## config.mk

```make
export PLATFORM = ihp-sg13g2
export DESIGN_NAME = keypad_scanner
export DESIGN_NICKNAME = d
export VERILOG_FILES = /design/src/rtl/keypad_pkg.sv /design/src/rtl/keypad_sync.sv /design/src/rtl/keypad_scanner.sv
export SDC_FILE = /design/constraint.sdc
export NUM_CORES = 1
export LEC_CHECK = 0
export ABC_AREA = 1
export CORE_ASPECT_RATIO = 0.8
export CORE_MARGIN = 35
export CORE_UTILIZATION = 62
export CTS_CLUSTER_DIAMETER = 30
export CTS_CLUSTER_SIZE = 4
export DETAILED_ROUTE_END_ITERATION = 7
export DONT_BUFFER_PORTS = 1
export GPL_ROUTABILITY_DRIVEN = 0
export HOLD_SLACK_MARGIN = 0.03
export PLACE_DENSITY = 0.86
export RECOVER_POWER = 100
export SYNTH_ARGS = -nofsm -noshare
export SYNTH_HDL_FRONTEND = slang
export SYNTH_SLANG_ARGS = --single-unit
export TNS_END_PERCENT = 50
```

## constraint.sdc

```tcl
create_clock -name clk -period 4.77 [get_ports clk]
set_clock_uncertainty 0.1 [all_clocks]
set_input_delay 0.477 -clock clk [delete_from_list [all_inputs] [get_ports clk]]
set_output_delay 0.477 -clock clk [all_outputs]
set_load 0.05 [all_outputs]
```

## src/rtl/keypad_pkg.sv

```systemverilog
// rtl/keypad_pkg.sv - shared scanner types: FSM states, column selects, key encoding.
package keypad_pkg;

    typedef enum logic [1:0] {
        SCAN     = 2'd0,
        DEBOUNCE = 2'd1,
        PRESSED  = 2'd2,
        RELEASE  = 2'd3
    } state_t;

    localparam logic [3:0] COL0 = 4'b1110;
    localparam logic [3:0] COL1 = 4'b1101;
    localparam logic [3:0] COL2 = 4'b1011;
    localparam logic [3:0] COL3 = 4'b0111;

    function automatic logic [3:0] key_encode(input logic [1:0] row_idx, input logic [1:0] col_idx);
        return {row_idx, col_idx};
    endfunction

    function automatic logic [3:0] col_onehot(input logic [1:0] col_idx);
        case (col_idx)
            2'd0:    return COL0;
            2'd1:    return COL1;
            2'd2:    return COL2;
            default: return COL3;
        endcase
    endfunction

endpackage

```

## src/rtl/keypad_sync.sv

```systemverilog
// rtl/keypad_sync.sv - two-flop synchronizer for the active-low keypad row lines.
module keypad_sync (
    input  logic       clk,
    input  logic       reset,
    input  logic [3:0] i_row,
    output logic [3:0] o_row_s
);

    logic [3:0] r_meta;
    logic [3:0] r_sync;

    // Idle rows read high, so reset to "no key" rather than zero.
    always_ff @(posedge clk or posedge reset) begin
        if (reset) begin
            r_meta <= 4'b1111;
            r_sync <= 4'b1111;
        end else begin
            r_meta <= i_row;
            r_sync <= r_meta;
        end
    end

    assign o_row_s = r_sync;

endmodule

```

## src/rtl/keypad_scanner.sv

```systemverilog
// rtl/keypad_scanner.sv - 4x4 keypad scanner: tick divider, scan/debounce FSM, key strobe.
// Optional auto-repeat while a key is held: define KEYPAD_REPEAT_EN.
module keypad_scanner
    import keypad_pkg::*;
#(
    parameter int SCAN_DIV_W   = 16,
    parameter int DEB_TICKS    = 4,
    parameter int REPEAT_TICKS = 50
) (
    input  logic       clk,
    input  logic       reset,
    input  logic [3:0] row,
    output logic [3:0] col,
    output logic [3:0] key_code,
    output logic       key_valid,
    output logic       key_held
);

    localparam logic [3:0] DEB_LIM = 4'(DEB_TICKS);

    logic [3:0]            w_row_s;
    logic [SCAN_DIV_W-1:0] r_div;
    logic                  w_tick;
    logic                  w_any_low;
    logic                  w_hit;
    logic                  w_deb_done;
    logic                  w_accept;
    logic                  w_release;
    logic [1:0]            w_low_idx;
    logic [3:0]            w_deb_inc;
    state_t                r_state;
    state_t                w_state_nxt;
    logic [1:0]            r_col_idx;
    logic [1:0]            w_col_nxt;
    logic [1:0]            r_row_idx;
    logic [1:0]            w_row_nxt;
    logic [3:0]            r_deb_cnt;
    logic [3:0]            w_deb_nxt;
    logic [3:0]            r_key_code;
    logic [3:0]            w_code_nxt;
    logic                  r_key_valid;
    logic                  w_valid_nxt;
    logic                  r_key_held;
    logic                  w_held_nxt;

`ifdef KEYPAD_REPEAT_EN
    localparam int             RPT_W   = $clog2(REPEAT_TICKS + 1);
    localparam logic [RPT_W-1:0] RPT_LIM = RPT_W'(REPEAT_TICKS);

    logic [RPT_W-1:0] r_rpt_cnt;
    logic [RPT_W-1:0] w_rpt_nxt;
    logic [RPT_W-1:0] w_rpt_inc;

    assign w_rpt_inc = r_rpt_cnt + RPT_W'(1);
`endif

    keypad_sync u_sync (
        .clk     (clk),
        .reset   (reset),
        .i_row   (row),
        .o_row_s (w_row_s)
    );

    assign w_tick     = &r_div;
    assign w_any_low  = ~&w_row_s;
    assign w_hit      = ~w_row_s[r_row_idx];
    assign w_deb_inc  = r_deb_cnt + 4'd1;
    assign w_deb_done = (w_deb_inc >= DEB_LIM);

    // Lowest-index low row wins when several rows are pulled down together.
    always_comb begin
        w_low_idx = 2'd3;
        for (int i = 3; i >= 0; i--) begin
            if (!w_row_s[i]) w_low_idx = 2'(i);
        end
    end

    always_comb begin
        w_state_nxt = r_state;
        w_col_nxt   = r_col_idx;
        w_row_nxt   = r_row_idx;
        w_deb_nxt   = r_deb_cnt;
        w_code_nxt  = r_key_code;
        w_valid_nxt = 1'b0;
        w_held_nxt  = r_key_held;
        w_accept    = 1'b0;
        w_release   = 1'b0;
`ifdef KEYPAD_REPEAT_EN
        w_rpt_nxt   = r_rpt_cnt;
`endif
        if (w_tick) begin
            case (r_state)
                SCAN: begin
                    if (w_any_low) begin
                        w_row_nxt = w_low_idx;
                        w_deb_nxt = 4'd1;
                        if (DEB_LIM <= 4'd1) w_accept = 1'b1;
                        else                 w_state_nxt = DEBOUNCE;
                    end else begin
                        w_col_nxt = r_col_idx + 2'd1;
                    end
                end
                DEBOUNCE: begin
                    if (w_hit) begin
                        if (w_deb_done) w_accept = 1'b1;
                        else            w_deb_nxt = w_deb_inc;
                    end else begin
                        w_state_nxt = SCAN;
                        w_col_nxt   = r_col_idx + 2'd1;
                        w_deb_nxt   = 4'd0;
                    end
                end
                PRESSED: begin
                    if (!w_hit) begin
                        w_deb_nxt = 4'd1;
`ifdef KEYPAD_REPEAT_EN
                        w_rpt_nxt = '0;
`endif
                        if (DEB_LIM <= 4'd1) w_release = 1'b1;
                        else                 w_state_nxt = RELEASE;
                    end else begin
`ifdef KEYPAD_REPEAT_EN
                        if (w_rpt_inc == RPT_LIM) begin
                            w_valid_nxt = 1'b1;
                            w_rpt_nxt   = '0;
                        end else begin
                            w_rpt_nxt = w_rpt_inc;
                        end
`endif
                    end
                end
                RELEASE: begin
                    if (!w_hit) begin
                        if (w_deb_done) w_release = 1'b1;
                        else            w_deb_nxt = w_deb_inc;
                    end else begin
                        w_state_nxt = PRESSED;
                        w_deb_nxt   = 4'd0;
`ifdef KEYPAD_REPEAT_EN
                        w_rpt_nxt   = '0;
`endif
                    end
                end
                default: w_state_nxt = SCAN;
            endcase
        end
        if (w_accept) begin
            w_state_nxt = PRESSED;
            w_code_nxt  = key_encode(w_row_nxt, r_col_idx);
            w_valid_nxt = 1'b1;
            w_held_nxt  = 1'b1;
            w_deb_nxt   = 4'd0;
`ifdef KEYPAD_REPEAT_EN
            w_rpt_nxt   = '0;
`endif
        end
        // A finished release resumes scanning at the column after the released key.
        if (w_release) begin
            w_state_nxt = SCAN;
            w_held_nxt  = 1'b0;
            w_col_nxt   = r_col_idx + 2'd1;
            w_deb_nxt   = 4'd0;
        end
    end

    always_ff @(posedge clk or posedge reset) begin
        if (reset) begin
            r_div       <= '0;
            r_state     <= SCAN;
            r_col_idx   <= 2'd0;
            r_row_idx   <= 2'd0;
            r_deb_cnt   <= 4'd0;
            r_key_code  <= 4'd0;
            r_key_valid <= 1'b0;
            r_key_held  <= 1'b0;
`ifdef KEYPAD_REPEAT_EN
            r_rpt_cnt   <= '0;
`endif
        end else begin
            r_div       <= r_div + SCAN_DIV_W'(1);
            r_state     <= w_state_nxt;
            r_col_idx   <= w_col_nxt;
            r_row_idx   <= w_row_nxt;
            r_deb_cnt   <= w_deb_nxt;
            r_key_code  <= w_code_nxt;
            r_key_valid <= w_valid_nxt;
            r_key_held  <= w_held_nxt;
`ifdef KEYPAD_REPEAT_EN
            r_rpt_cnt   <= w_rpt_nxt;
`endif
        end
    end

    assign col       = col_onehot(r_col_idx);
    assign key_code  = r_key_code;
    assign key_valid = r_key_valid;
    assign key_held  = r_key_held;

endmodule

```

==> results.txt, run 1 <==
final wirelength: 4610 um
HP Class: reg -> reg
worst-path cell chain: nand3_1, nor3_1, nand4_1, nor3_1, nand4_1, nor3_1, nand3_1, nor2b_1, buf_1, nor2_1, a21oi_1
fraction of layout cells with a size suffix above 1: 0.0505
Netlist cell types: 21
post-layout util: 0.686
Fin Setup TNS: 0 ns
CTS tree: built
initial drt markers: 65
synthesized net count: 189
post-synth top area share: 0.619
Seq pwr share: 0.758
Core Area: 0.00482 mm2
hold buffers post-CTS: 0
Post-route DRC: 0
synth warn: 1
Finished Cell Area: 0.00331 mm2
commonest non-fill, non-tap cell in the layout: dfrbpq_1
CP Depth: 11
DR WL/cell: 23.3 um
max-slew violations: 0
Max FO, Critical Path: 6
MaxCap Viol Count: 0
R2R Path Start: r_div[0]
gr usage total: 0.0332
crit path time final: 2.66 ns
post-synthesis sequential area ratio: 0.619
H-Tree Depth: 3
Worst Path Arrival: 2.65 ns
Worst Setup EP: key_code[0]
first-pass GRT wire length: 7590 um
Max-Slew Margin vs Limit: 0.863
io pins: 16
leakage power: 108 nW
CP required: 4.76 ns
commonest non-fill, non-tap cells in the layout: 40 x dfrbpq_1, 34 x inv_1, 33 x nand2_1, 12 x nor2_1, 11 x nand3_1
Least-Margin Pin Slew: 0.344 ns
total grt overflow: 0
clock power share: 0.229
Largest stage delay, worst path: 0.31 ns
RR Endpoint: key_code[0]
pins over their fanout limit: 0
P_int: 0.000521 W
most used cell, CP: nor3_1
die area: 0.0201 mm2
hold path start: u_sync.r_meta[2]
CTS resizes: 0
hpwl dp: 3670 um
fin crit share: 0.557
peak supply drop: 762 uV
clock slew at reported path FFs: 0.04 ns
Hold Fails Final Rpt: 0
Tapcell Cnt: 0
initial antenna violation count: 0
Max Fclk: 376 MHz
antenna diode count: 0
Skew-Pair Late Insertion Delay: 0.22 ns
Placed Area: 0.00321 mm2
post-synthesis cell area: 0.00316 mm2
r2r worst-path depth: 11
Layout Cells excl Fill: 198
post-synth top area cell: dfrbpq_1
CP delay by family, top: simple AND/OR/NAND/NOR gates
# Post-CTS Setup Buffers: 0
Post-Syn Area per Cell: 17.3 um2
Rows: 16
pwr/cell area: 180 mW/mm2
starting density of the core: 0.657
logic gate share of total power: 0.013
ANT nets after route: 0
WHS: 0.0931 ns
clk sinks: 40
setup violators final: 0
Net Sw Power: 0.0000738 W
vias in the first global route: 1273
Max Buffers Root-to-Sink: 2
clk root buf: buf_4
Avg Vias per Cell: 6.20
Critical Path Source: r_div[0]
Placed Cells: 189
Syn-to-layout area delta: 4.53%
WP buf/inv: 1
ranking of synthesized cells by area: dfrbpq_1 62%, nand2_1 7.6%, inv_1 5.8%, xnor2_1 4.1%, nand3_1 3.2%
via count: 1228
Final nets: 206
FF-to-FF setup slack: 2.11 ns
PortBufs: 0
Startpoint Class: flip-flop
largest net degree at the start of global routing: 9
highest-delay cell along the critical path: nor3_1
Die X: 150 um
DR pass1 iterations: 4
RSZ-0062 raised after global routing: false
synthesized instance count: 183
CP Class: reg -> reg
sw frac: 0.124
CP Capture Type: flip-flop
number of CTS-inserted buffers: 9
Die Span Y: 134 um
FF+latch count, synth: 40
status: complete, no violations
[synth_stat cells]
library cell	n
a21o_1	2
a21oi_1	9
a21oi_2	1
a22oi_1	2
and2_1	3
dfrbpq_1	40
inv_1	34
inv_2	1
nand2_1	33
nand2b_1	2
nand3_1	11
nand4_1	4
nor2_1	12
nor2b_1	2
nor2b_2	1
nor3_1	6
nor3_2	3
o21ai_1	4
or2_1	1
xnor2_1	9
xor2_1	3
[stage by stage]
step | setup WS (ns) | power (W)
after floorplan | 3.03 | 0.000461
after global routing | 1.85 | 0.000608
after global placement | 2.75 | 0.000463
final | 2.11 | 0.000595
after CTS | 2.57 | 0.000597
after detailed placement | 2.59 | 0.000464
[logic make-up after synthesis]
logic type / after synthesis / synth area share
AOI/OAI and AO/OA: 18 / 0.0567
and+or+nand+nor: 78 / 0.208
DFF: 40 / 0.619
buffers and inverters: 35 / 0.0608
xor gates and xnor gates: 12 / 0.0550
[power groups by stage]
stage          sequential (W)  clock (W)  combinational [W]
4_1_cts              0.000451   0.000139         0.00000763
6_report             0.000451   0.000136         0.00000750
2_1_floorplan        0.000456          0         0.00000509
3_3_place_gp         0.000456          0         0.00000720
5_1_grt              0.000451   0.000149         0.00000848
3_5_place_dp         0.000456          0         0.00000763
[state kept, by name, indices dropped and copies added (netlist names)]
| name | count |
|---|---|
| key_code | 4 |
| key_held | 1 |
| key_valid | 1 |
| r_col_idx | 2 |
| r_deb_cnt | 4 |
| r_div | 16 |
| r_row_idx | 2 |
| r_state | 2 |
| u_sync.o_row_s | 4 |
| u_sync.r_meta | 4 |
[layout make-up]
type	count	area [um2]
clock buffers	9	131
fillers	232	1510
inverters	35	192
multi-input cells	108	982
flip-flops and latches	40	1960
repair buffers	6	43.5
[routing by layer]
layer	wire (um)	track usage
Metal2	2450	0.0824
Metal3	2000	0.0535
Metal4	142	0
Metal5	13	0
[worst register-to-register path: cells and delay by family (launching register included)]
kind                   cells  stage delay, ns
and+or+nand+nor            9            1.98
DFF                        1            0.22
buffers and inverters      1            0.18
AOI/OAI and AO/OA          1            0.07
[worst min path at each step]
stage	depth (start not counted)	slack [ns]	to
after floorplan	0	0.08	u_sync.o_row_s[0]
after global placement	0	0.09	u_sync.o_row_s[3]
after detailed placement	0	0.09	u_sync.o_row_s[0]
after CTS	0	0.1	u_sync.o_row_s[0]
after global routing	0	0.10	u_sync.o_row_s[2]
final	0	0.09	u_sync.o_row_s[2]
No activity file was read; power rests on OpenSTA's default activity.
==> run 2, diff against run 1 <==
ABC_AREA = 0   (was 1)
CORE_UTILIZATION = 60   (was 62)
PLACE_DENSITY = 0.84   (was 0.86)
clock period = 2.65 ns   (was 4.77 ns; I/O delays follow)
==> results.txt, run 2 <==
total power: 0.00108 W (+81%)
synthesized net count: 161 (-15%)
Final Worst Setup Slack: 0.646 ns (-1.47 ns)
CP required: 2.65 ns (-2.11 ns)
DR pass1 iterations: 4 (unchanged)
Least-Margin Pin Slew: 0.425 ns (+0.0818 ns)
Syn-to-layout area delta: 6.80%
largest net degree at the start of global routing: 9 (unchanged)
CP Class: reg -> reg
starting density of the core: 0.647 (-0.00944)
sw frac: 0.126 (+0.00199)
Global Route Metal3 Usage: 0.0478 (-0.00571)
HP Class: reg -> reg
initial drt markers: 55 (-15%)
CTS tree: built
post-synthesis cell area: 0.00318 mm2 (+0.34%)
setup violators final: 0 (unchanged)
largest reg by FF count: r_div
routing usage on Metal2: 0.0806 (-0.00180)
clock slew at reported path FFs: 0.04 ns (about the same)
synth warn: 1 (unchanged)
H-Tree Depth: 3 (unchanged)
Largest register FFs: 16 (unchanged)
FF+latch count, synth: 40 (unchanged)
Layout Cells excl Fill: 172 (-13%)
logic gate share of total power: 0.017 (+0.004)
Net Sw Power: 0.000136 W (+84%)
Seq pwr share: 0.754 (-0.004)
Core Area: 0.00491 mm2 (+1.8%)
hpwl dp: 3430 um (-6.7%)
WHS: 0.0937 ns (+0.000579 ns)
fillcell total: 198 (-15%)
post-synth top area share: 0.617 (-0.00213)
Die X: 151 um (+0.97%)
synthesized instance count: 155 (-15%)
pwr/cell area: 318 mW/mm2 (+77%)
RSZ-0062 raised after global routing: false
vias in the first global route: 1102 (-13%)
number of CTS-inserted buffers: 9 (unchanged)
crit path time final: 2.00 ns (-0.653 ns)
die area: 0.0204 mm2 (+1.9%)
Post-route DRC: 0 (unchanged)
Placed Cells: 159 (-16%)
Post-Syn Area per Cell: 20.5 um2 (+18%)
gr usage total: 0.0310 (-0.00220)
clk sinks: 40 (unchanged)
grt Metal4 use: 0 (unchanged)
PortBufs: 0 (unchanged)
clk root buf: buf_4
Worst Path Arrival: 2.00 ns (-0.65 ns)
Max Fclk: 499 MHz (+33%)
r2r worst-path depth: 5 (-6)
total grt overflow: 0 (unchanged)
antenna diode count: 0 (unchanged)
via count: 1155 (-5.9%)
P_int: 0.000942 W (+81%)
dominant synthesized flop cell: dfrbpq_1
Avg Vias per Cell: 6.72 (+8.3%)
initial antenna violation count: 0 (unchanged)
GR peak layer: Metal2
Rows: 16 (unchanged)
fin crit share: 0.756 (+0.199)
Commonest cells post-synth: 40 x dfrbpq_1, 14 x xnor2_1, 13 x inv_1
max-slew violations: 0 (unchanged)
peak supply drop: 2350 uV (+210%)
Hold Path Depth: 0 (unchanged)
final wirelength: 4520 um (-1.8%)
io pins: 16 (unchanged)
DR WL/cell: 26.3 um (+13%)
Die Span Y: 135 um (+0.87%)
leakage power: 118 nW (+9.9%)
commonest non-fill, non-tap cell in the layout: dfrbpq_1
ANT nets after route: 0 (unchanged)
CP Capture Type: flip-flop
Netlist cell types: 28 (+33%)
Max FO, Critical Path: 6 (unchanged)
Hold Fails Final Rpt: 0 (unchanged)
Tapcell Cnt: 0 (unchanged)
status: complete, no violations
Startpoint Class: flip-flop
Max Buffers Root-to-Sink: 2 (unchanged)
post-synth top area cell: dfrbpq_1
post-synthesis sequential area ratio: 0.617 (-0.00213)
DP Worst Slack: 0.881 ns (-1.71 ns)
Fin Setup TNS: 0 ns (unchanged)
dominant cell by count in the synthesized netlist: dfrbpq_1
ranking of synthesized cells by area: dfrbpq_1 62%, xnor2_1 6.4%, mux2_1 3.4%, nand4_1 3.1%, nor2_1 2.5%
pins over their fanout limit: 0 (unchanged)
Skew-Pair Late Insertion Delay: 0.22 ns (about the same)
Final nets: 180 (-13%)
MaxCap Viol Count: 0 (unchanged)
commonest non-fill, non-tap cells in the layout: 40 x dfrbpq_1, 14 x xnor2_1, 13 x inv_1, 11 x nor2_1, 10 x nand2_1
clock power share: 0.229 (about the same)
Max-Slew Margin vs Limit: 0.830 (-0.0326)
fraction of layout cells with a size suffix above 1: 0.0640 (+0.0134)
first-pass GRT wire length: 7110 um (-6.4%)
run 2: cell count changes after synthesis, moves of 3 or more:
cell,change
nor4_1,+3
nand3_1,-4
nor3_1,-3
inv_1,-21
nand4_1,+5
xnor2_1,+5
mux2_1,+6
nand2_1,-23
run 2: critical path, stage by stage, from the launching register on:
cell      delay (ns)
dfrbpq_1        0.23
nand4_1         0.29
nor3_1          0.44
nand4_1         0.35
nor3_2          0.26
mux2_1          0.22
run 2: stage by stage:
step	instance area [um2]	util
3_5_place_dp	3200	0.653
2_1_floorplan	3180	-
5_1_grt	3390	0.691
4_1_cts	3400	0.693
6_report	3390	0.691
3_3_place_gp	3200	0.653
run 2: power groups by stage:
stage / sequential (W) / clock (W) / combinational, W
2_1_floorplan: 0.000821 / 0 / 0.0000103
4_1_cts: 0.000812 / 0.000256 / 0.0000182
6_report: 0.000813 / 0.000247 / 0.0000182
5_1_grt: 0.000812 / 0.000273 / 0.0000198
3_5_place_dp: 0.000822 / 0 / 0.0000147
3_3_place_gp: 0.000821 / 0 / 0.0000139
run 2: logic make-up (layout without fill, tap and decap cells):
| family | after synthesis | count (layout) | synth area share |
|---|---|---|---|
| AOI/OAI and AO/OA | 13 | 13 | 0.0423 |
| xor gates and xnor gates | 19 | 19 | 0.0869 |
| buffers and inverters | 15 | 32 | 0.0274 |
| DFF | 40 | 40 | 0.617 |
| muxes | 7 | 7 | 0.0463 |
| and+or+nand+nor | 61 | 61 | 0.180 |
run 2: what timing repair did:
action	4_1_cts	5_1_grt
resized for setup	0	0
endpoints found under the hold margin	4	0
setup buffers	0	0
hold buffers	4	0
run 2: routing by layer:
layer   part of all wire  routed length (um)  vias up
Metal5                 0                   0        -
Metal4             0.031                 140        0
Metal3              0.43                1920       31
Metal2              0.54                2460      524
Metal1                 -                   -      600
run 2: layout make-up:
cell class,count,area (um2),area share
Sequential cell,40,1960,0.578
Clock buffer,9,131,0.0385
Inverter,13,70.8,0.0209
Multi-Input combinational cell,100,1120,0.331
Timing Repair Buffer,10,109,0.0321
run 2: path summary, 6_finish.rpt:
| kind | start | to | slack, ns |
|---|---|---|---|
| min in group asynchronous | reset | u_sync.r_meta[1] | 0.20 |
| max | r_div[0] | key_code[0] | 0.65 |
| min | u_sync.r_meta[2] | u_sync.o_row_s[2] | 0.09 |
| min reg2reg | u_sync.r_meta[2] | u_sync.o_row_s[2] | 0.09 |
| max in group asynchronous | reset | r_div[9] | 1.73 |
| max reg2reg | r_div[0] | key_code[0] | 0.65 |
==> run 3, diff against run 2 <==
ABC_AREA = 1   (was 0)
CORE_UTILIZATION = 54   (was 60)
PLACE_DENSITY = 0.8   (was 0.84)
clock period = 1.84 ns   (was 2.65 ns; I/O delays follow)
==> results.txt, run 3 (synthesis results as in run 1) <==
CP required: 1.85 ns (-0.80 ns)
Hold EP: u_sync.o_row_s[1]
commonest non-fill, non-tap cell in the layout: dfrbpq_1
Worst Path Arrival: 1.83 ns (-0.17 ns)
Rows: 17 (+1)
FF-to-FF setup slack: 0.02 ns (-0.63 ns)
clk root buf: buf_4
hpwl dp: 3510 um (+2.3%)
Largest register FFs: 16 (unchanged)
clk sinks: 40 (unchanged)
fin crit share: 0.989 (+0.233)
Die X: 156 um (+2.8%)
WP buf/inv: 0 (unchanged)
Hold Path Depth: 0 (unchanged)
most used cell, CP: nand2_1
Avg Vias per Cell: 5.91 (-12%)
R2R Path Start: r_div[1]
clock power share: 0.229 (about the same)
Metal4 wire len: 114 um (-19%)
Core Area: 0.00549 mm2 (+12%)
clock slew at reported path FFs: 0.04 ns (about the same)
fillcell total: 251 (+27%)
highest-delay cell along the critical path: dfrbpq_2
largest reg by FF count: r_div
RR Endpoint: key_code[3]
number of CTS-inserted buffers: 9 (unchanged)
HP Class: reg -> reg
hold path start: u_sync.r_meta[1]
P_int: 0.00136 W (+44%)
Startpoint Class: flip-flop
io pins: 16 (unchanged)
peak supply drop: 4260 uV (+81%)
CP delay by family, top: simple AND/OR/NAND/NOR gates
commonest non-fill, non-tap cells in the layout: 37 x dfrbpq_1, 34 x inv_1, 27 x nand2_1, 24 x buf_1, 12 x nor2_1
vias in the first global route: 1246 (+13%)
crit path time final: 1.82 ns (-0.183 ns)
Post-route DRC: 0 (unchanged)
CP Capture Type: flip-flop
Max FO, Critical Path: 4 (-2)
Metal3 WL post-DR: 2160 um (+12%)
Layout Cells excl Fill: 222 (+29%)
starting density of the core: 0.576 (-0.0709)
H-Tree Depth: 3 (unchanged)
CP Depth: 12 (+7)
largest net degree at the start of global routing: 9 (unchanged)
final wirelength: 4850 um (+7.3%)
logic gate share of total power: 0.016 (about the same)
Seq pwr share: 0.755 (about the same)
Largest stage delay, worst path: 0.20 ns (-0.24 ns)
antenna diode count: 0 (unchanged)
r2r worst-path depth: 12 (+7)
max-slew violations: 0 (unchanged)
RSZ-0062 raised after global routing: true
Net Sw Power: 0.000194 W (+43%)
Max Buffers Root-to-Sink: 2 (unchanged)
pins over their fanout limit: 0 (unchanged)
Syn-to-layout area delta: 13.6%
leakage power: 140 nW (+19%)
sw frac: 0.125 (-0.00103)
pwr/cell area: 431 mW/mm2 (+36%)
DR pass1 iterations: 4 (unchanged)
Skew-Pair Late Insertion Delay: 0.22 ns (about the same)
Hold Fails Final Rpt: 0 (unchanged)
Least-Margin Pin Slew: 0.346 ns (-0.0789 ns)
DR WL/cell: 21.9 um (-17%)
CP Class: reg -> reg
via count: 1313 (+14%)
Final nets: 230 (+28%)
Max Fclk: 549 MHz (+10%)
WL Metal2: 2580 um (+4.9%)
first-pass GRT wire length: 7250 um (+2.0%)
worst-path cell chain: nand2_1, nor3_1, nand4_1, nor3_1, nand3_1, nor3_2, nand3_1, nor3_2, nand2_1, nand2_1, nand3_1, nand2_1
fraction of layout cells with a size suffix above 1: 0.126 (+0.0622)
total power: 0.00155 W (+44%)
initial drt markers: 49 (-11%)
initial antenna violation count: 0 (unchanged)
gr usage total: 0.0301 (-0.000990)
ANT nets after route: 0 (unchanged)
total grt overflow: 0 (unchanged)
setup violators final: 0 (unchanged)
Max-Slew Margin vs Limit: 0.862 (+0.0315)
CTS tree: built
MaxCap Viol Count: 0 (unchanged)
die area: 0.0215 mm2 (+5.4%)
Die Span Y: 138 um (+2.5%)
Tapcell Cnt: 0 (unchanged)
PortBufs: 0 (unchanged)
Placed Cells: 198 (+25%)
status: complete, no violations
## run 3: cell types whose count changed in the layout (fill, tap and decap cells not counted), sizes merged, moves of 4 or more
cell | before | now
nand4 | 9 | 4
xnor2 | 14 | 9
nor3 | 5 | 9
mux2 | 6 | 0
nand2 | 10 | 33
nand3 | 7 | 11
inv | 13 | 35
buf | 15 | 35
## run 3: worst max path at each step
| stage | startpoint | to | slack (ns) |
|---|---|---|---|
| 2_1_floorplan | r_div[0] | key_code[2] | 0.10 |
| 3_3_place_gp | r_div[2] | key_code[0] | 0.08 |
| 3_5_place_dp | r_div[0] | key_code[3] | -0.005 |
| 4_1_cts | r_div[0] | key_code[1] | -0.01 |
| 5_1_grt | r_div[1] | key_code[3] | -0.13 |
| 6_report | r_div[1] | key_code[3] | 0.02 |
## run 3: worst register-to-register path, delay by kind of cell, from the launching register on
kind	cells	stage delay, ns
flip-flops	1	0.20
AND/OR/NAND/NOR	12	1.40
## run 3: what timing repair did
action	in CTS	in global routing
hold buffers	4	0
setup endpoints to repair	4	16
endpoints found under the hold margin	4	0
setup buffers	0	11
pin swaps	0	6
gates resized for setup	1	12
## run 3: per-layer routing
metal / global-route usage / share of wire / vias up
Metal1: - / - / 687
Metal3: 0.0500 / 0.45 / 30
Metal5: 0 / 0 / -
Metal4: 0 / 0.023 / 0
Metal2: 0.0723 / 0.53 / 596
## run 3: cell type report
| cell class | count | area [um2] | share of cell area |
|---|---|---|---|
| Clock buffer | 9 | 131 | 0.0363 |
| Multi-Input combinational cell | 108 | 1050 | 0.292 |
| Inverter | 35 | 192 | 0.0535 |
| Timing Repair Buffer | 30 | 258 | 0.0717 |
| Sequential cell | 40 | 1970 | 0.547 |
## run 3: per-stage QoR
stage                     worst slack (ns)  TNS [ns]  hold slack (ns)  area [um2]   util
after floorplan                      0.102         0           0.0836        3160      -
after global placement              0.0777         0           0.0849        3270  0.596
after detailed placement          -0.00544   -0.0103           0.0855        3270  0.596
after CTS                          -0.0140   -0.0140           0.0967        3480  0.633
after global routing                -0.125    -0.847           0.0979        3590  0.655
final                               0.0194         0           0.0936        3590  0.655
## run 3: power groups by stage
stage	combinational (W)	clock (W)	sequential (W)
finish	0.0000251	0.000355	0.00117
global route	0.0000284	0.000388	0.00117
CTS	0.0000255	0.000364	0.00117
detailed placement	0.0000203	0	0.00118
global placement	0.0000192	0	0.00118
floorplan	0.0000132	0	0.00118
